$ cat src/rtl/wave_scanner.sv
// Scans a precomputed wave table once per frame, emitting WIDTH samples with a scrolling
// start phase, and requests table recomputation from the wave generator on frequency changes.
module wave_scanner #(
  parameter int unsigned WIDTH     = 1024,
  parameter int unsigned LOG_WIDTH = 10
) (
  input  logic                 clock,
  input  logic                 reset,
  input  logic [4:0]           freq_req,
  input  logic                 freq_req_valid,
  input  logic                 frame_start,
  input  logic [3:0]           scroll_step,
  input  logic                 wave_ready,
  input  logic [10:0]          period,
  input  logic [9:0]           wave_height,
  output logic [4:0]           freq_id,
  output logic                 new_f,
  output logic [10:0]          index,
  output logic                 sample_valid,
  output logic [LOG_WIDTH-1:0] sample_x,
  output logic [9:0]           sample_height,
  output logic                 busy,
  output logic                 frame_miss
);

  typedef enum logic [1:0] {StReq, StWait, StReady, StScan} state_e;

  localparam logic [LOG_WIDTH-1:0] XLast = LOG_WIDTH'(WIDTH - 1);

  state_e               state;
  logic [10:0]          p_reg;
  logic [10:0]          offset;
  logic [10:0]          rd;
  logic [LOG_WIDTH-1:0] x;
  logic                 pend_valid;
  logic [4:0]           pend_id;
  logic                 pipe_valid;
  logic [LOG_WIDTH-1:0] pipe_x;

  logic [11:0] step_sum;
  logic [11:0] step_wrap;
  logic [10:0] offset_next;
  logic [10:0] rd_next;
  logic        scan_start;

  // Scroll phase update; a second overflow (step larger than the table) snaps to 0.
  always_comb begin
    step_sum  = {1'b0, offset} + {8'd0, scroll_step};
    step_wrap = step_sum;
    if (step_wrap >= {1'b0, p_reg}) step_wrap = step_wrap - {1'b0, p_reg};
    if (step_wrap >= {1'b0, p_reg}) step_wrap = '0;
    offset_next = step_wrap[10:0];
  end

  always_comb begin
    rd_next = rd + 11'd1;
    if (p_reg == 11'd0 || rd == p_reg - 11'd1) rd_next = '0;
  end

  assign scan_start = (state == StReady) && !pend_valid && frame_start;
  assign index      = (state == StScan) ? rd : '0;
  assign busy       = (state != StReady);

  always_ff @(posedge clock or posedge reset) begin
    if (reset) begin
      state      <= StWait;
      freq_id    <= '0;
      new_f      <= 1'b0;
      frame_miss <= 1'b0;
      p_reg      <= '0;
      offset     <= '0;
      rd         <= '0;
      x          <= '0;
      pend_valid <= 1'b0;
      pend_id    <= '0;
    end else begin
      new_f      <= 1'b0;
      frame_miss <= frame_start && !scan_start;

      // A request arriving on the service edge becomes the new pending one.
      if (freq_req_valid) begin
        pend_valid <= 1'b1;
        pend_id    <= freq_req;
      end else if (state == StReady && pend_valid) begin
        pend_valid <= 1'b0;
      end

      unique case (state)
        StReq: begin
          state <= StWait;
        end
        StWait: begin
          if (wave_ready) begin
            state  <= StReady;
            p_reg  <= period;
            offset <= '0;
          end
        end
        StReady: begin
          if (pend_valid) begin
            state   <= StReq;
            freq_id <= pend_id;
            new_f   <= 1'b1;
          end else if (frame_start) begin
            state  <= StScan;
            offset <= offset_next;
            rd     <= offset_next;
            x      <= '0;
          end
        end
        StScan: begin
          rd <= rd_next;
          if (x == XLast) begin
            state <= StReady;
          end else begin
            x <= x + LOG_WIDTH'(1);
          end
        end
        default: state <= StWait;
      endcase
    end
  end

  // Two-stage read pipeline: table data returns one cycle after index, then is registered.
  always_ff @(posedge clock or posedge reset) begin
    if (reset) begin
      pipe_valid    <= 1'b0;
      pipe_x        <= '0;
      sample_valid  <= 1'b0;
      sample_x      <= '0;
      sample_height <= '0;
    end else begin
      pipe_valid   <= (state == StScan);
      pipe_x       <= x;
      sample_valid <= pipe_valid;
      if (pipe_valid) begin
        sample_x      <= pipe_x;
        sample_height <= wave_height;
      end
    end
  end

endmodule

$ cat config.mk
export PLATFORM = asap7
export DESIGN_NAME = wave_scanner
export DESIGN_NICKNAME = d
export VERILOG_FILES = /design/src/rtl/wave_scanner.sv
export SDC_FILE = /design/constraint.sdc
export NUM_CORES = 1
export LEC_CHECK = 0
export BUFFER_PORTS_ARGS = -buffer_cell BUFx2_ASAP7_75t_R
export CORE_MARGIN = 1
export CORE_UTILIZATION = 50
export CORNER = TC
export DETAILED_ROUTE_END_ITERATION = 10
export PLACE_DENSITY = 0.78
export SLEW_MARGIN = 20
export SYNTH_ARGS = -nofsm -noshare
export SYNTH_HDL_FRONTEND = slang
export SYNTH_SLANG_ARGS = --single-unit
$ cat constraint.sdc
# times in ps, capacitances in fF
create_clock -name clock -period 1049 [get_ports clock]
set_input_delay 209.8 -clock clock [delete_from_list [all_inputs] [get_ports clock]]
set_output_delay 209.8 -clock clock [all_outputs]
set_load 5 [all_outputs]
## Word level (Yosys, flattened, before mapping)

Index checks and enable logic that the tools add are counted.

| storage, ports and cells | value |
|---|---|
| memory bits (read-only) | 0 |
| latch bits | 0 |
| memories | 0 |
| output and inout bits | 40 |
| bits in registers | 90 |
| logic and storage cells | 74 |
| input bits | 35 |
| RAM bits | 0 |

| cells by class | value |
|---|---|
| div/mod/pow operators | 0 |
| $add $sub $neg | 5 |
| $mul | 0 |
| equal/unequal tests | 12 |
| reduce and logical (&&, ||, !) cells | 18 |
| bitwise gates (word level) | 0 |
| magnitude comparators | 2 |
| shifts and indexed selects | 0 |
| muxes and demuxes | 22 |

Operators by type and width:

| cell | number |
|---|---|
| 11-bit two-way mux | 6 |
| 11-bit one-hot mux with 2 select lines | 2 |
| 10-bit two-way mux | 3 |
| 12-bit by 11-bit greater-or-equal comparator with 1-bit output | 2 |
| 10-bit one-hot mux with 2 select lines | 1 |
| 11-bit by 4-bit adder with 12-bit output | 1 |
| 12-bit two-way mux | 1 |
| 12-bit by 11-bit subtractor with 12-bit output | 1 |
| 11-bit by 1-bit adder with 11-bit output (second input constant) | 1 |
| 11-bit == test | 1 |
| 11-bit logical NOT | 1 |
| 11-bit by 1-bit subtractor with 11-bit output (second input constant) | 1 |
| 10-bit by 1-bit adder with 10-bit output (second input constant) | 1 |
| 10-bit == test (second input constant) | 1 |
| 2-bit != test (second input constant) | 5 |
| 2-bit two-way mux | 4 |
| 2-bit one-hot mux with 4 select lines | 1 |
| 4-bit AND reduction | 2 |
| 3-bit AND reduction | 2 |
| 2-bit nonzero test | 3 |
| 2-bit == test (second input constant) | 2 |
| 1-bit logical AND | 4 |
| 1-bit two-way mux | 4 |
| 2-bit AND reduction | 2 |
| other kinds (6) | 7 |

## Depth between registers and ports, before layout

| logic depth | value |
|---|---|
| depth after elaboration | 8 |
| mapped depth | 24 |

## Worst setup path after synthesis

Ideal clock, no wire load.

| path | value |
|---|---|
| path kind | in2reg |
| start | in scroll_step[1] |
| end | reg rd[1] |
| buffers on the path | 2 |
| cell stages on the path | 21 |
| arrival time | 936.6 ps |
| data required time | 1040.6 ps |
| path slack | 104.0 ps |
| path through | INVx1 FAx1 INVx1 FAx1 FAx1 INVx1 FAx1 INVx1 AO21x1 AO32x1 AO221x1 AOI22x1 AO211x2 BUFx3 AO32x1 XNOR2x2 OR4x1 AO221x1 OA211x2 BUFx6f AO21x2 |

| on the way | value |
|---|---|
| cells in the longest elaborated chain, start to end | 8 |

Ends and longest elaborated chain:

| what | RTL line | source |
|---|---|---|
| start: declaration | 12 | `input logic [3:0] scroll_step,` |
| 11-bit by 4-bit adder with 12-bit output (*) | 48 | `step_sum = {1'b0, offset} + {8'd0, scroll_step};` |
| 12-bit by 11-bit subtractor with 12-bit output or 12-bit by 11-bit greater-or-equal comparator with 1-bit output (tied branches) | 50 | `if (step_wrap >= {1'b0, p_reg}) step_wrap = step_wrap - {1'b0, p_reg};` |
| 12-bit two-way mux (*) | 50 |  |
| 12-bit by 11-bit greater-or-equal comparator with 1-bit output | 51 | `if (step_wrap >= {1'b0, p_reg}) step_wrap = '0;` |
| 11-bit two-way mux (*) | 51 |  |
| 11-bit two-way mux (*) | 104 | `end else if (frame_start) begin` |
| 11-bit two-way mux (*) | 100 | `if (pend_valid) begin` |
| 11-bit one-hot mux with 2 select lines (*) | 88 | `unique case (state)` |
| end signal: assignment | 107 | `rd <= offset_next;` |
| end signal: assignment | 112 | `rd <= rd_next;` |
| end: declaration | 33 | `logic [10:0] rd;` |

Every way passes the cells marked *; elsewhere a longest branch is shown, timed or not. The select of a mux whose other input is x is not followed.
A chain may end at the register's enable or synchronous reset.

## Worst setup path after layout

| path | value |
|---|---|
| start | in scroll_step[0] |
| end | reg rd[0] |

The elaborated chain is that of the path after synthesis.

==> summary.md <==
| Metric | Value |
|---|---|
| GP Congestion | `0.585` |
| Largest net degree at the start of global routing | `50` |
| Congestion Overflow GR | `0` |
| Synth area leader | `DFFASRHQNx1` |
| Actual slew at the worst max-slew pin | `232 ps` |
| Critical path's largest stage delay | `89 ps` |
| CTS Hold Buffers Added | `0` |
| DP HPWL | `1340 um` |
| Via density | `7.08` |
| Sw Ratio | `0.468` |
| Min Tclk post-route | `930 ps` |
| Initial core utilization | `0.513` |
| Slowest CP cell | `FAx1` |
| Syn. warnings | `1` |
| Placed Cells | `930` |
| Unrepaired setup endpoints after global routing | `no` |
| Post-CTS setup buffers | `0` |
| Clk_skew | `6.94 ps` |
| Peak VDD IR | `1.60 mV` |
| Worst setup SP type | `input port` |
| FMAX | `1.08 GHz` |
| Final Hold Fails | `0` |
| Cell Area, Synth | `95.3 um^2` |
| Pwr/cell area | `6660 nW/um^2` |
| Fin crit share | `0.886` |
| Max-slew violation count | `0` |
| CTS root buf | `BUFx4` |
| Initial DRC Count | `168` |
| TritonRoute pass-1 iters | `4` |
| TNS Setup | `0 ps` |
| WHS Path Cells | `1` |
| Worst skew pair latency | `70 ps` |
| Final setup vio count | `0` |
| Most used flip-flop cell after synthesis | `DFFASRHQNx1` |
| Worst Reg-to-Reg Cells | `22` |
| CTS tree | `built` |
| Post-route ant nets | `0` |
| Vias in the first global route | `5,984` |
| Top-area cell type share of the netlist area | `0.358` |
| I/O pins | `75` |
| Chip Height | `15.8 um` |
| Max-cap viol count | `0` |
| Via count | `6,715` |
| Power share of the sequential group | `0.278` |
| Clock Tree Buf Depth | `2` |
| Share of cells above drive strength 1 | `0.362` |
| Std-Cell Rows | `50` |
| First-pass GRT wire length | `2820 um` |
| Register area share after synthesis | `0.358` |
| Worst-path fanout max | `22` |
| Run status | `completed` |
| HP Class | `reg -> reg` |
| Syn Area/Cell | `0.135 um^2` |
| # diodes | `0` |
| Critical path class | `in -> reg` |
| Worst EP arrival | `991 ps` |
| Tot GR Track Use | `0.0863` |
| Final wirelength | `1740 um` |
| Detailed-route DRC error count | `0` |
| Ranking of synthesized cells by area | `DFFASRHQNx1 36%, XNOR2x2 5.9%, OA21x2 5.2%, AND2x2 4.3%, NAND2x1 4.3%` |
| P_sw | `0.332 mW` |
| Most numerous cell in the Yosys netlist | `INVx1` |
| CTS sink cnt | `90` |
| Clk slew on worst S/H paths | `31 ps` |
| CP endpoint kind | `register` |
| Core Region | `186 um^2` |
| Die area | `250 um^2` |
| Layout Cells excl Fill | `948` |
| Synth-to-layout area growth | `12.0%` |
| Internal power | `0.377 mW` |
| Slew headroom | `0.275` |
| Yosys cell types | `45` |
| Leakage | `76.3 nW` |
| I/O Buffers | `74` |
| CTS buffer count | `9` |
| Cell Chain, Critical Path | `BUFx2 -> NAND2x1 -> FAx1 -> INVx1 -> FAx1 -> FAx1 -> INVx1 -> OA211x2 -> OA211x2 -> AO211x2 -> OA21x2 -> AOI21x1 -> NAND3x1 -> MAJx2 -> MAJx2 -> FAx1 -> OA211x2 -> OR2x2 -> OR4x1 -> AO221x1 -> OA211x2 -> AO21x2` |
| Post-cts sizing count | `0` |
| H-tree levels | `3` |
| Top cells by count, synth | `91 x INVx1, 90 x DFFASRHQNx1, 49 x OA21x2, 47 x AND2x2, 47 x NAND2x1` |
| Combinational power share | `0.630` |
| Async S/R FF share, synth | `1.00` |
| Flops & latches, synth | `90` |
| Drt wl/cell | `1.83 um` |
| Final Net Count | `884` |
| Post-Syn Instances | `705` |
| Req. time, crit path | `1111 ps` |
| Clk pwr share | `0.092` |
| DIE WIDTH | `15.8 um` |
[final cells by class]
cell class                      instances  area [um^2]
Fill cell                             951         79.2
Multi-Input combinational cell        478         53.0
Sequential cell                        90         34.1
Timing Repair Buffer                   81         6.12
Inverter                               93         4.13
Tie cell                               90         3.94
Tap cell                              100         2.92
Clock inverter                          7         1.55
Clock buffer                            9        0.919
[cells in the final DEF, fill, tap and decap left out, types with 8 or more instances in the layout]
cell / n
AND2x2: 47
AO21x2: 21
BUFx2: 74
AO211x2: 8
TIEHIx1: 90
OR4x1: 16
AOI21x1: 15
OA21x2: 49
AO21x1: 42
AO32x1: 12
OAI21x1: 12
NOR2x1: 36
INVx1: 90
BUFx4: 9
OR3x1: 24
OA211x2: 16
NAND2x1: 47
XNOR2x2: 35
AND3x1: 27
DFFASRHQNx1: 90
OR2x2: 8
[path summary, 6_finish.rpt]
path / startpoint / endpoint / slack, ps
hold / removal: x[9]$_DFFE_PP0P_ / pipe_x[9]$_DFF_PP0_ / 53
max in group asynchronous: reset / state[0]$_DFFE_PP1P_ / 725
min in group asynchronous: reset / sample_height[2]$_DFFE_PP0P_ / 166
setup reg to reg: offset[0]$_DFFE_PP0P_ / rd[6]$_DFFE_PP0P_ / 179
hold reg to reg: x[9]$_DFFE_PP0P_ / pipe_x[9]$_DFF_PP0_ / 53
setup / recovery: scroll_step[0] / rd[0]$_DFFE_PP0P_ / 119
[routing by layer]
layer	track usage	up-vias	wire length [um]
M1	-	2573	-
M6	0	0	0
M4	0.0197	46	173
M5	0.0248	0	51
M3	0.168	363	829
M7	0	-	0
M2	0.210	3733	684
[power by group through the flow]
stage | combinational, mW | clock (mW) | sequential, mW
after floorplan | 0.428 | 0 | 0.171
after global placement | 0.440 | 0 | 0.199
after detailed placement | 0.443 | 0 | 0.200
after CTS | 0.444 | 0.0660 | 0.197
after global routing | 0.469 | 0.0692 | 0.201
final | 0.447 | 0.0653 | 0.197
[logic make-up (layout without fill, tap and decap cells)]
kind of cell / after synthesis / after routing / share of synthesized area
AOI/OAI and AO/OA: 204 / 204 / 0.255
xor gates and xnor gates: 41 / 41 / 0.0690
adders and majority gates: 9 / 9 / 0.0170
buffers and inverters: 136 / 190 / 0.0852
DFF: 90 / 90 / 0.358
other: 1 / 90 / 0.000459
and+or+nand+nor: 224 / 224 / 0.216
[critical path, delay by kind of cell]
kind	cells	cell delay, ps
buffers and inverters	3	69
AND/OR/NAND/NOR	4	97
AO/OA/AOI/OAI	9	330
adder cells (fa/ha/maj)	6	281
[per-stage QoR]
stage	power [mW]	hold WS [ps]	cell area, um^2	utilization	worst slack (ps)
final	0.710	52.9	107	0.574	119
after global routing	0.739	55.6	107	0.574	96.8
after CTS	0.707	53.1	106	0.572	126
after detailed placement	0.643	57.1	104	0.559	52.9
after global placement	0.640	56.4	104	0.559	66.2
after floorplan	0.599	54.3	99.2	-	104
Power figures use the tool's default switching activity.
